**src/rtl/clock_ctrl_if.sv**
```systemverilog
// rtl/clock_ctrl_if.sv - button/tick inputs, counter feedback and counter control bundle for clock_ctrl
interface clock_ctrl_if #(
    parameter int SEC_BITS = 6,
    parameter int HR_BITS  = 5
);
    logic                tick;
    logic                btn_mode;
    logic                btn_up;
    logic                btn_down;
    logic [SEC_BITS-1:0] sec;
    logic [SEC_BITS-1:0] min;
    logic [HR_BITS-1:0]  hr;
    logic                sec_start;
    logic                sec_forward;
    logic                sec_clr;
    logic                min_start;
    logic                min_forward;
    logic                min_clr;
    logic                hr_start;
    logic                hr_forward;
    logic                hr_clr;
    logic [1:0]          mode;

    modport master (
        input  tick, btn_mode, btn_up, btn_down, sec, min, hr,
        output sec_start, sec_forward, sec_clr,
        output min_start, min_forward, min_clr,
        output hr_start, hr_forward, hr_clr, mode
    );

    modport slave (
        output tick, btn_mode, btn_up, btn_down, sec, min, hr,
        input  sec_start, sec_forward, sec_clr,
        input  min_start, min_forward, min_clr,
        input  hr_start, hr_forward, hr_clr, mode
    );
endinterface

```
**src/rtl/clock_ctrl.sv**
```systemverilog
// rtl/clock_ctrl.sv - run/set sequencer for the sec/min/hr counters of the digital clock
// Optional CLOCK_CTRL_SEC_CLR_EN: leaving SET_MIN also clears seconds.
module clock_ctrl #(
    parameter int SEC_BITS = 6,
    parameter int HR_BITS  = 5,
    parameter int SEC_MAX  = 59,
    parameter int MIN_MAX  = 59,
    parameter int HR_MAX   = 23
) (
    input  logic          clk,
    input  logic          rst,
    clock_ctrl_if.master  bus
);
    typedef enum logic [1:0] {
        RUN     = 2'd0,
        SET_HR  = 2'd1,
        SET_MIN = 2'd2
    } state_t;

    localparam logic [SEC_BITS-1:0] L_SEC_MAX = SEC_MAX[SEC_BITS-1:0];
    localparam logic [SEC_BITS-1:0] L_MIN_MAX = MIN_MAX[SEC_BITS-1:0];
    localparam logic [HR_BITS-1:0]  L_HR_MAX  = HR_MAX[HR_BITS-1:0];

    state_t r_state, w_state_nxt;
    logic   r_lock, r_init;
    logic   r_sec_start, r_sec_forward, r_sec_clr;
    logic   r_min_start, r_min_forward, r_min_clr;
    logic   r_hr_start, r_hr_forward, r_hr_clr;
    logic   w_sec_start, w_sec_forward, w_sec_clr;
    logic   w_min_start, w_min_forward, w_min_clr;
    logic   w_hr_start, w_hr_forward, w_hr_clr;
    logic   w_any_cmd;

    // Out-of-range feedback counts as "at MAX" so the next increment clears it.
    logic w_sec_max, w_min_max, w_hr_max, w_min_zero, w_hr_zero;
    logic w_tick_ok, w_adj_ok;

    assign w_sec_max  = (bus.sec >= L_SEC_MAX);
    assign w_min_max  = (bus.min >= L_MIN_MAX);
    assign w_hr_max   = (bus.hr >= L_HR_MAX);
    assign w_min_zero = (bus.min == '0);
    assign w_hr_zero  = (bus.hr == '0);
    assign w_tick_ok  = bus.tick & ~r_lock;
    assign w_adj_ok   = ~r_lock & ~bus.btn_mode & (bus.btn_up ^ bus.btn_down);

    always_comb begin
        w_state_nxt   = r_state;
        w_sec_start   = 1'b0;
        w_sec_forward = 1'b0;
        w_sec_clr     = 1'b0;
        w_min_start   = 1'b0;
        w_min_forward = 1'b0;
        w_min_clr     = 1'b0;
        w_hr_start    = 1'b0;
        w_hr_forward  = 1'b0;
        w_hr_clr      = 1'b0;

        if (r_init) begin
            w_sec_clr   = 1'b1;
            w_min_clr   = 1'b1;
            w_hr_clr    = 1'b1;
            w_state_nxt = RUN;
        end else begin
            unique case (r_state)
                RUN: begin
                    if (w_tick_ok) begin
                        if (!w_sec_max) begin
                            w_sec_start   = 1'b1;
                            w_sec_forward = 1'b1;
                        end else begin
                            w_sec_clr = 1'b1;
                            if (!w_min_max) begin
                                w_min_start   = 1'b1;
                                w_min_forward = 1'b1;
                            end else begin
                                w_min_clr = 1'b1;
                                if (!w_hr_max) begin
                                    w_hr_start   = 1'b1;
                                    w_hr_forward = 1'b1;
                                end else begin
                                    w_hr_clr = 1'b1;
                                end
                            end
                        end
                    end
                    if (bus.btn_mode) w_state_nxt = SET_HR;
                end
                SET_HR: begin
                    if (bus.btn_mode) begin
                        w_state_nxt = SET_MIN;
                    end else if (w_adj_ok) begin
                        if (bus.btn_up) begin
                            if (w_hr_max) begin
                                w_hr_clr = 1'b1;
                            end else begin
                                w_hr_start   = 1'b1;
                                w_hr_forward = 1'b1;
                            end
                        end else if (!w_hr_zero) begin
                            w_hr_start = 1'b1;
                        end
                    end
                end
                SET_MIN: begin
                    if (bus.btn_mode) begin
                        w_state_nxt = RUN;
`ifdef CLOCK_CTRL_SEC_CLR_EN
                        w_sec_clr = 1'b1;
`else
                        w_sec_clr = 1'b0;
`endif
                    end else if (w_adj_ok) begin
                        if (bus.btn_up) begin
                            if (w_min_max) begin
                                w_min_clr = 1'b1;
                            end else begin
                                w_min_start   = 1'b1;
                                w_min_forward = 1'b1;
                            end
                        end else if (!w_min_zero) begin
                            w_min_start = 1'b1;
                        end
                    end
                end
                default: w_state_nxt = RUN;
            endcase
        end
    end

    assign w_any_cmd = w_sec_start | w_sec_clr | w_min_start | w_min_clr | w_hr_start | w_hr_clr;

    // r_lock blocks the sample after any command so the counter feedback has settled.
    always_ff @(posedge clk) begin
        if (rst) begin
            r_state       <= RUN;
            r_lock        <= 1'b1;
            r_init        <= 1'b1;
            r_sec_start   <= 1'b0;
            r_sec_forward <= 1'b0;
            r_sec_clr     <= 1'b0;
            r_min_start   <= 1'b0;
            r_min_forward <= 1'b0;
            r_min_clr     <= 1'b0;
            r_hr_start    <= 1'b0;
            r_hr_forward  <= 1'b0;
            r_hr_clr      <= 1'b0;
        end else begin
            r_state       <= w_state_nxt;
            r_lock        <= w_any_cmd;
            r_init        <= 1'b0;
            r_sec_start   <= w_sec_start;
            r_sec_forward <= w_sec_forward;
            r_sec_clr     <= w_sec_clr;
            r_min_start   <= w_min_start;
            r_min_forward <= w_min_forward;
            r_min_clr     <= w_min_clr;
            r_hr_start    <= w_hr_start;
            r_hr_forward  <= w_hr_forward;
            r_hr_clr      <= w_hr_clr;
        end
    end

    assign bus.sec_start   = r_sec_start;
    assign bus.sec_forward = r_sec_forward;
    assign bus.sec_clr     = r_sec_clr;
    assign bus.min_start   = r_min_start;
    assign bus.min_forward = r_min_forward;
    assign bus.min_clr     = r_min_clr;
    assign bus.hr_start    = r_hr_start;
    assign bus.hr_forward  = r_hr_forward;
    assign bus.hr_clr      = r_hr_clr;
    assign bus.mode        = r_state;
endmodule

```
**src/flat_wrapper.sv**
```systemverilog
// flat-port wrapper written by rule: the top's interface ports become plain ports
module clock_ctrl_flat 
#(
    parameter int SEC_BITS = 6,
    parameter int HR_BITS  = 5,
    parameter int SEC_MAX  = 59,
    parameter int MIN_MAX  = 59,
    parameter int HR_MAX   = 23
)
  (clk, rst, bus_tick, bus_btn_mode, bus_btn_up, bus_btn_down, bus_sec, bus_min, bus_hr, bus_sec_start, bus_sec_forward, bus_sec_clr, bus_min_start, bus_min_forward, bus_min_clr, bus_hr_start, bus_hr_forward, bus_hr_clr, bus_mode);
  clock_ctrl_if #(.SEC_BITS(SEC_BITS), .HR_BITS(HR_BITS)) bus_i ();
  input  logic clk;
  input  logic rst;
  input wire logic [$bits(bus_i.tick)-1:0] bus_tick;
  input wire logic [$bits(bus_i.btn_mode)-1:0] bus_btn_mode;
  input wire logic [$bits(bus_i.btn_up)-1:0] bus_btn_up;
  input wire logic [$bits(bus_i.btn_down)-1:0] bus_btn_down;
  input wire logic [$bits(bus_i.sec)-1:0] bus_sec;
  input wire logic [$bits(bus_i.min)-1:0] bus_min;
  input wire logic [$bits(bus_i.hr)-1:0] bus_hr;
  output wire logic [$bits(bus_i.sec_start)-1:0] bus_sec_start;
  output wire logic [$bits(bus_i.sec_forward)-1:0] bus_sec_forward;
  output wire logic [$bits(bus_i.sec_clr)-1:0] bus_sec_clr;
  output wire logic [$bits(bus_i.min_start)-1:0] bus_min_start;
  output wire logic [$bits(bus_i.min_forward)-1:0] bus_min_forward;
  output wire logic [$bits(bus_i.min_clr)-1:0] bus_min_clr;
  output wire logic [$bits(bus_i.hr_start)-1:0] bus_hr_start;
  output wire logic [$bits(bus_i.hr_forward)-1:0] bus_hr_forward;
  output wire logic [$bits(bus_i.hr_clr)-1:0] bus_hr_clr;
  output wire logic [$bits(bus_i.mode)-1:0] bus_mode;
  assign bus_i.tick = bus_tick;
  assign bus_i.btn_mode = bus_btn_mode;
  assign bus_i.btn_up = bus_btn_up;
  assign bus_i.btn_down = bus_btn_down;
  assign bus_i.sec = bus_sec;
  assign bus_i.min = bus_min;
  assign bus_i.hr = bus_hr;
  assign bus_sec_start = bus_i.sec_start;
  assign bus_sec_forward = bus_i.sec_forward;
  assign bus_sec_clr = bus_i.sec_clr;
  assign bus_min_start = bus_i.min_start;
  assign bus_min_forward = bus_i.min_forward;
  assign bus_min_clr = bus_i.min_clr;
  assign bus_hr_start = bus_i.hr_start;
  assign bus_hr_forward = bus_i.hr_forward;
  assign bus_hr_clr = bus_i.hr_clr;
  assign bus_mode = bus_i.mode;
  clock_ctrl #(.SEC_BITS(SEC_BITS), .HR_BITS(HR_BITS), .SEC_MAX(SEC_MAX), .MIN_MAX(MIN_MAX), .HR_MAX(HR_MAX)) u_core (.clk(clk), .rst(rst), .bus(bus_i));
endmodule
```
**config.mk**
```make
export PLATFORM = ihp-sg13g2
export DESIGN_NAME = clock_ctrl_flat
export DESIGN_NICKNAME = d
export VERILOG_FILES = /design/src/rtl/clock_ctrl_if.sv /design/src/rtl/clock_ctrl.sv /design/src/flat_wrapper.sv
export SDC_FILE = /design/constraint.sdc
export NUM_CORES = 1
export LEC_CHECK = 0
export BUFFER_PORTS_ARGS = -buffer_cell sg13g2_buf_2
export CORE_AREA = 20 20 83 86
export DETAILED_ROUTE_END_ITERATION = 16
export DIE_AREA = 0 0 103 106
export GPL_TIMING_DRIVEN = 0
export HOLD_SLACK_MARGIN = 0.05
export PLACE_DENSITY = 0.63
export SYNTH_ARGS = -nofsm -noshare
export SYNTH_HDL_FRONTEND = slang
export SYNTH_SLANG_ARGS = --single-unit
```
**constraint.sdc**
```tcl
create_clock -name clk -period 1.2 [get_ports clk]
set_clock_uncertainty 0.05 [all_clocks]
set_input_delay 0.18 -clock clk [delete_from_list [all_inputs] [get_ports clk]]
set_output_delay 0.18 -clock clk [all_outputs]
set_load 0.05 [all_outputs]
```
==> impl_metrics.toml, run 1 <==
[cts]
tritoncts = "done"
cts_buffers = 3
clock_sinks = 12
clock_latency_ns = 0.16
cts_root_buf = "buf_2"
clockBufferDepth = 2
postCtsHoldBufs = 0
htreeDepth = 1
clk_pin_slew_ns = 0.07
cts-resized-gates = 0
cts_setup_buffers = 0

[detailed_routing]
drtIter0Drc = 18
antenna_left = 0
wl_metal2_um = 1503
drc_errors = 0
routed_via_density = 5.133
wl_metal4_um = 0
wirelength_um = 2647
routedWlPerCell_um = 22.06
firstDrtPassIters = 4
dr_wl_metal3_um = 1143
via_count = 616

[sta]
slew_violations = 0
tightestPinTransition_ns = 0.3073
drv_fanout = 0
whs_ns = 0.07337
timing.slew.headroom_pct = 87.74
max_freq_ghz = 0.9216
final-hold-violation-count = 0
fin_crit_ns = 1.085
setup_tns_ns = 0
finalSetupViolations = 0
period_share_pct = 90.42
rsz0062_at_grt = "no"

[synthesis]
avgSynthCellArea_um2 = 16.28
syn_inst = 73
ys_types = 23
synth_area_um2 = 1188
ys_ff_latch = 12
ys_seq_area_share_pct = 49.47
synth_warnings = 1

[die]
initial_utilization_pct = 31.49
core_um2 = 3774
pin_count = 34
die_x_um = 103
rows = 16
n_tap_cell = 0
die_area_um2 = 10920
die_y_um = 106

[power_and_ir_drop]
comb_power_share_pct = 11.9
ir_drop_mv = 2.072
switching_share_pct = 17.52
leakagePower_uw = 0.1413
p_int_uw = 634.8
p_clk_share_pct = 16.6
power_density_nw_per_um2 = 482.7
p_switching_uw = 134.8
power.share.sequential_pct = 71.5

[finish]
area_delta_synth_final_pct = 34.20
final_cell_mix = "36 x buf_2, 12 x dfrbpq_1, 12 x tiehi"
final_common_cell = "buf_2"
num_antenna_cells = 0
largest_reg_flops = 2
drive_above_1_share_pct = 33.33
nets = 145
finish.utilization_pct = 42.26

[run_status]
status = "finished, final reports clean"

[worst_setup_path]
crit_type = "reg -> reg"
end_kind = "flop"
critPathSlowestCell = "nor4_2"
max_stage_delay_ns = 0.26
cp.arrival_ns = 1.06
worstPathRequired_ns = 1.18
cp_max_fo = 6
crit_chain = "or2_1 -> nor4_2 -> a21oi_1 -> nor4_1"
start_kind = "flop"

[flow_run]
drv_cap = 0

[grt]
grt_pass1_vias = 662
grt-ovfl-total = 0
grt_max_degree = 8
grt_pass1_wl_um = 4132
antenna_found_initial = 0
grt_usage_pct = 3.516

[placement]
dp_hpwl_um = 2228
gp_congestion = 0.6032
portBuffers = 33

[hold_path]
hp-class = "in -> reg"
==> worst max-delay path: cells and delay by family (launching register included) <==
family           cells  cell delay [ns]
AO/OA/AOI/OAI        1             0.12
AND/OR/NAND/NOR      3             0.54
flip-flops           1             0.24
==> power by group through the flow <==
stage | Clock [µW] | Sequential (µW) | Combinational, µW
detailed placement | 0 | 560 | 90.5
floorplan | 0 | 572 | 36.4
CTS | 134 | 550 | 90.8
finish | 128 | 551 | 91.6
global route | 143 | 550 | 101
global placement | 0 | 560 | 88.4
==> logic make-up (layout without fill, tap and decap cells) <==
kind of cell | count (synthesis) | in the layout | synth area share [%]
compound gates | 16 | 16 | 12.67
simple gates | 39 | 39 | 32.83
flops | 12 | 12 | 49.47
buf+inv | 3 | 39 | 1.679
other cells | 1 | 12 | 0.6107
mux | 1 | 1 | 1.527
xor+xnor | 1 | 1 | 1.221
==> Yosys cell counts <==
library cell | count | area share (%)
nor3_1 | 2 | 1.5
dfrbpq_1 | 12 | 49
a21o_1 | 1 | 1.1
o21ai_1 | 5 | 3.8
nor2_1 | 7 | 4.3
nand4_1 | 1 | 0.92
and3_1 | 1 | 1.1
tiehi | 1 | 0.61
nand2b_1 | 6 | 4.6
nand2b_2 | 1 | 1.2
nand2_1 | 5 | 3.1
and2_1 | 2 | 1.5
buf_1 | 2 | 1.2
nor4_2 | 3 | 5.5
nand3_1 | 3 | 2.3
or2_1 | 2 | 1.5
nor4_1 | 5 | 4.6
nor2b_1 | 1 | 0.76
xnor2_1 | 1 | 1.2
inv_1 | 1 | 0.46
mux2_1 | 1 | 1.5
a21oi_1 | 9 | 6.9
a22oi_1 | 1 | 0.91
==> stage by stage <==
step / instances / instance area (µm²) / total power, µW / setup WS (ns)
3_3_place_gp: 117 / 1568 / 648.7 / 0.1170
6_report: 120 / 1595 / 769.8 / 0.1150
3_5_place_dp: 117 / 1568 / 651.0 / 0.1052
4_1_cts: 120 / 1595 / 775.1 / 0.1065
2_1_floorplan: 84 / 1268 / 608.7 / 0.1571
5_1_grt: 120 / 1595 / 794.1 / 0.03070
==> path summary, 6_finish.rpt <==
| kind | from | to | slack, ns | cells past startpoint |
|---|---|---|---|---|
| setup / recovery | u_core.bus.mode[0]$_SDFFE_PP0P_ | u_core.bus.min_forward$_SDFF_PP0_ | 0.11 | 4 |
| hold / removal | rst | u_core.r_init$_DFF_P_ | 0.07 | 1 |
| setup reg to reg | u_core.bus.mode[0]$_SDFFE_PP0P_ | u_core.bus.min_forward$_SDFF_PP0_ | 0.11 | 4 |
| hold reg to reg | u_core.bus.mode[1]$_SDFFE_PP0P_ | u_core.bus.hr_forward$_SDFF_PP0_ | 0.29 | 1 |
==> cell type report <==
type	count	area, µm²
repair buffers	33	299.4
inverters	1	5.443
fillers	246	2179
flip-flops and latches	12	587.9
tie cells	12	87.09
clock buffers	3	27.22
plain buffers	2	14.52
multi-input cells	57	573.4
==> routing by layer <==
metal | part of all wire [%] | vias to the layer above | GRT usage, %
Metal5 | 0 | - | 0
Metal4 | 0 | 0 | 0
Metal3 | 43 | 0 | 4.970
Metal2 | 57 | 264 | 9.839
Metal1 | - | 352 | -
No activity file was read; power rests on OpenSTA's default activity.
==> run 2, diff against run 1 <==
--- a/config.mk
+++ b/config.mk
@@ -6,12 +6,12 @@
 export NUM_CORES = 1
 export LEC_CHECK = 0
 export BUFFER_PORTS_ARGS = -buffer_cell sg13g2_buf_2
-export CORE_AREA = 20 20 83 86
+export CORE_AREA = 24 24 87 90
 export DETAILED_ROUTE_END_ITERATION = 16
-export DIE_AREA = 0 0 103 106
+export DIE_AREA = 0 0 111 114
 export GPL_TIMING_DRIVEN = 0
 export HOLD_SLACK_MARGIN = 0.05
-export PLACE_DENSITY = 0.63
+export PLACE_DENSITY = 0.65
 export SYNTH_ARGS = -nofsm -noshare
 export SYNTH_HDL_FRONTEND = slang
 export SYNTH_SLANG_ARGS = --single-unit
==> run 2 against run 1 <==
- combinational power about the same
- global-route usage decreased by 0.43 points
- critical path depth unchanged
- count of clock-buffer cells in the layout is the same
- critical path type unchanged
- critical endpoint is now u_core.bus.hr_start$_SDFF_PP0_
- largest power group unchanged
==> impl_metrics.toml, run 2 (synthesized netlist as in run 1, its figures left out) <==
[cts]
cts_root_buf = "buf_2"
htreeDepth = 1
clock_latency_ns = 0.16
cts-resized-gates = 0
postCtsHoldBufs = 0
cts_buffers = 3
clockBufferDepth = 2
clk_pin_slew_ns = 0.06
clock_sinks = 12
tritoncts = "done"

[finish]
final_cell_mix = "38 x buf_2, 12 x dfrbpq_1, 12 x tiehi"
final_common_cell = "buf_2"
area_delta_synth_final_pct = 35.73
drive_above_1_share_pct = 34.43
num_antenna_cells = 0
largest_reg_flops = 2
fill_cells = 253
nets = 147
finish.utilization_pct = 42.41

[sta]
finalSetupViolations = 0
final-hold-violation-count = 0
tightestPinTransition_ns = 0.2295
fin_crit_ns = 1.047
max_freq_ghz = 0.9549
period_share_pct = 87.27
rsz0062_at_grt = "no"
slew_violations = 0
setup_tns_ns = 0
drv_fanout = 0
timing.slew.headroom_pct = 90.85

[die]
rows = 16
die_x_um = 111
die_y_um = 114
pin_count = 34
die_area_um2 = 12650
initial_utilization_pct = 31.25
n_tap_cell = 0
core_um2 = 3803

[worst_setup_path]
cp_max_fo = 6
cp.arrival_ns = 1.03
r2r-end = "u_core.bus.hr_start$_SDFF_PP0_"
crit_type = "reg -> reg"
worstPathRequired_ns = 1.18
crit_end = "u_core.bus.hr_start$_SDFF_PP0_"
r2r_cells = 4
end_kind = "flop"
start_kind = "flop"
r2r_slack_ns = 0.15
critical_path.startpoint = "u_core.bus.mode[1]$_SDFFE_PP0P_"
r2r-start = "u_core.bus.mode[1]$_SDFFE_PP0P_"

[grt]
antenna_found_initial = 0
grt-ovfl-total = 0
grt_pass1_wl_um = 4183
grt_max_degree = 8
grt_pass1_vias = 658
grt_usage_pct = 3.090

[detailed_routing]
wl_metal2_um = 1458
routed_via_density = 5.230
via_count = 638
antenna_left = 0
drc_errors = 0
wl_metal4_um = 0
routedWlPerCell_um = 22.64
wirelength_um = 2762
drtIter0Drc = 35
firstDrtPassIters = 2
dr_wl_metal3_um = 1303

[placement]
dp_hpwl_um = 2365
portBuffers = 33
gp_congestion = 0.5209

[power_and_ir_drop]
comb_power_share_pct = 12.0
p_switching_uw = 130.8
power_density_nw_per_um2 = 475.1
p_clk_share_pct = 16.2
leakagePower_uw = 0.1405
power.share.sequential_pct = 71.9
p_int_uw = 635.3
ir_drop_mv = 0.9891
switching_share_pct = 17.07

[hold_path]
hp-class = "in -> reg"
hold_depth = 1

[run_status]
status = "finished, final reports clean"

[flow_run]
drv_cap = 0
-- run 2: changes by cell type in the layout (fill, tap and decap cells not counted), sizes merged --
cell	before	now
buf	38	40
-- run 2: worst max-delay path, stage by stage (launching register included) --
cell and delay (ns):
dfrbpq_1 0.24, nand2b_1 0.15, nor4_2 0.24, a22oi_1 0.14
a21oi_1 0.10
-- run 2: how the worst min path moves through the flow --
stage | startpoint | to | slack, ns
detailed placement | rst | u_core.r_init$_DFF_P_ | 0.25
finish | rst | u_core.r_init$_DFF_P_ | 0.08
global route | rst | u_core.r_init$_DFF_P_ | 0.06
global placement | rst | u_core.r_init$_DFF_P_ | 0.25
floorplan | rst | u_core.r_init$_DFF_P_ | 0.16
CTS | rst | u_core.r_init$_DFF_P_ | 0.07
-- run 2: through the flow --
step	total power, µW	worst slack [ns]	std cells	cell area [µm²]	hold WS (ns)
floorplan	608.7	0.1571	84	1268	0.1622
global placement	648.6	0.1158	117	1568	0.2492
detailed placement	651.1	0.07647	117	1568	0.2486
CTS	771.3	0.1024	120	1595	0.06911
global route	797.7	0.06856	122	1613	0.05945
finish	766.3	0.1527	122	1613	0.07714
-- run 2: repair_timing --
| item | CTS | global route |
|---|---|---|
| hold endpoints to repair | 0 | 0 |
| setup buffers | 0 | 2 |
| endpoints found under the setup margin | 0 | 1 |
-- run 2: layout make-up --
cell class / instances / area, µm² / area share [%]
clock buffer: 3 / 27.22 / 1.687
tie: 12 / 87.09 / 5.399
timing repair buffer: 35 / 317.5 / 19.69
multi-input combinational: 57 / 573.4 / 35.55
inverter: 1 / 5.443 / 0.3375
buffer: 2 / 14.52 / 0.8999
sequential: 12 / 587.9 / 36.45
-- run 2: power groups by stage --
stage	registers, µW	logic [µW]	clock network [µW]
2_1_floorplan	572	36.4	0
3_3_place_gp	560	88.4	0
3_5_place_dp	560	90.8	0
4_1_cts	550	91.1	130
5_1_grt	550	101	147
6_report	551	91.6	124
-- run 2: metal layers --
| metal | GRT usage, % | up-vias | share of wire, % |
|---|---|---|---|
| Metal5 | 0 | - | 0 |
| Metal1 | - | 357 | - |
| Metal2 | 7.675 | 281 | 53 |
| Metal4 | 0 | 0 | 0 |
| Metal3 | 5.030 | 0 | 47 |
==> run 3, diff against run 2 <==
--- a/config.mk
+++ b/config.mk
@@ -5,7 +5,7 @@
 export SDC_FILE = /design/constraint.sdc
 export NUM_CORES = 1
 export LEC_CHECK = 0
-export BUFFER_PORTS_ARGS = -buffer_cell sg13g2_buf_2
+export BUFFER_PORTS_ARGS = -buffer_cell sg13g2_buf_4
 export CORE_AREA = 24 24 87 90
 export DETAILED_ROUTE_END_ITERATION = 16
 export DIE_AREA = 0 0 111 114
==> constraint.sdc (replaced) <==
create_clock -name clk -period 1.2 [get_ports clk]
set_clock_uncertainty 0.05 [all_clocks]
set_input_delay 0.18 -clock clk [delete_from_list [all_inputs] [get_ports clk]]
set_output_delay 0.18 -clock clk [all_outputs]
set_load 0.02 [all_outputs]
==> run 3 against run 2 <==
- clock power is essentially flat
- cell count grew 0.82%
- register-to-register slack lost 0.02 ns
- wire length grew 7.7%
- non-clock buffer count grew 1
- sequential cell count is the same
- critical path depth grew 1
- count of clock-buffer cells in the layout is the same
- global-route usage grew 0.30 points
- maximum frequency shrank 3.1%
==> impl_metrics.toml, run 3 (synthesized netlist as in run 1, its figures left out) <==
[run_status]
status = "finished, final reports clean"

[cts]
clock_latency_ns = 0.16
cts-resized-gates = 0
htreeDepth = 1
clk_pin_slew_ns = 0.07
cts_root_buf = "buf_2"
clock_sinks = 12
clockBufferDepth = 2
tritoncts = "done"
cts_buffers = 3

[power_and_ir_drop]
leakagePower_uw = 0.1339
power_density_nw_per_um2 = 431.8
ir_drop_mv = 1.016

[finish]
num_antenna_cells = 0
nets = 148
drive_above_1_share_pct = 32.52
largest_reg_flops = 2
fin_cells = 123
area_delta_synth_final_pct = 51.91
fill_cells = 241
finish.utilization_pct = 47.47
final_cell_mix = "33 x buf_4, 12 x dfrbpq_1, 12 x tiehi"
final_common_cell = "buf_4"

[sta]
fin_crit_ns = 1.081
max_freq_ghz = 0.9254
finalSetupViolations = 0
rsz0062_at_grt = "no"
period_share_pct = 90.05
tightestPinTransition_ns = 0.2327
slew_violations = 0
timing.slew.headroom_pct = 90.72
setup_ws_ns = 0.1194
final-hold-violation-count = 0
setup_tns_ns = 0
drv_fanout = 0

[die]
core_um2 = 3803
n_tap_cell = 0
die_area_um2 = 12650
rows = 16
die_x_um = 111
die_y_um = 114
pin_count = 34
initial_utilization_pct = 31.25

[worst_setup_path]
start_kind = "primary input"
worstPathRequired_ns = 1.17
end_kind = "flop"
r2r-start = "u_core.bus.mode[0]$_SDFFE_PP0P_"
crit_type = "in -> reg"
crit_end = "u_core.bus.min_forward$_SDFF_PP0_"
cp.arrival_ns = 1.05
r2r-end = "u_core.bus.min_start$_SDFF_PP0_"
critical_path.startpoint = "rst"
r2r_cells = 5
cp_max_fo = 7
r2r_slack_ns = 0.13

[grt]
grt-ovfl-total = 0
grt_max_degree = 8
antenna_found_initial = 0
grt_pass1_vias = 694
grt_usage_pct = 3.385
grt_pass1_wl_um = 4550

[placement]
dp_hpwl_um = 2626
gp_congestion = 0.5195
portBuffers = 33
dpl_worst_slack_ns = 0.07316
placedCellCount = 117

[detailed_routing]
routed_via_density = 5.195
via_count = 639
wirelength_um = 2974
drtIter0Drc = 53
firstDrtPassIters = 4
antenna_left = 0
routedWlPerCell_um = 24.18
drc_errors = 0

[flow_run]
drv_cap = 0

[hold_path]
hp-class = "in -> reg"
-- run 3: cell count changes in the layout (fill, tap and decap cells not counted), sizes merged --
cell | previous run | this run
dlygate4sd3 | 0 | 1
-- run 3: power by group --
part / switching [µW] / internal (µW)
Combinational: 43.7 / 60.4
Clock: 73.9 / 50.0
Sequential: 6.13 / 545
Total: 124 / 656
-- run 3: worst max-delay path, cell delays in order --
cell	delay, ns
dlygate4sd3_1	0.36
buf_4	0.08
or2_1	0.10
buf_1	0.13
nor4_1	0.19
-- run 3: through the flow --
stage / power [µW] / area, µm² / hold slack (ns)
after global routing: 809.1 / 1805 / 0.1369
after detailed placement: 662.6 / 1747 / 0.2366
after global placement: 659.1 / 1747 / 0.2366
final: 779.5 / 1805 / 0.1476
after floorplan: 599.6 / 1268 / 0.1622
after CTS: 782.8 / 1774 / 0.05778
-- run 3: worst min-delay path by stage --
| stage | startpoint | to | cells after the start | slack (ns) |
|---|---|---|---|---|
| after floorplan | rst | u_core.r_init$_DFF_P_ | 0 | 0.16 |
| after global placement | rst | u_core.r_init$_DFF_P_ | 1 | 0.24 |
| after detailed placement | rst | u_core.r_init$_DFF_P_ | 1 | 0.24 |
| after CTS | rst | u_core.r_init$_DFF_P_ | 1 | 0.06 |
| after global routing | bus_tick | u_core.bus.sec_start$_SDFF_PP0_ | 3 | 0.14 |
| final | bus_tick | u_core.bus.sec_start$_SDFF_PP0_ | 3 | 0.15 |
-- run 3: timing repair --
item | 4_1_cts | 5_1_grt
hold endpoints to repair | 0 | 1
hold buffers | 0 | 1
endpoints found under the setup margin | 0 | 1
setup buffers | 0 | 2
-- run 3: metal layers --
metal   track usage, %  share of wire [%]  vias up  wire [µm]
Metal1               -                  -      360          -
Metal2           8.793                 55      272       1627
Metal3           5.229                 45        7       1324
Metal4               0               0.77        0         23
Metal5               0                  0        -          0
-- run 3: layout make-up --
class	count	area (µm²)	share of cell area, %
sequential	12	587.9	32.56
multi-input combinational	57	573.4	31.76
timing repair buffer	36	509.8	28.24
tie	12	87.09	4.824
clock buffer	3	27.22	1.508
buffer	2	14.52	0.8040
inverter	1	5.443	0.3015
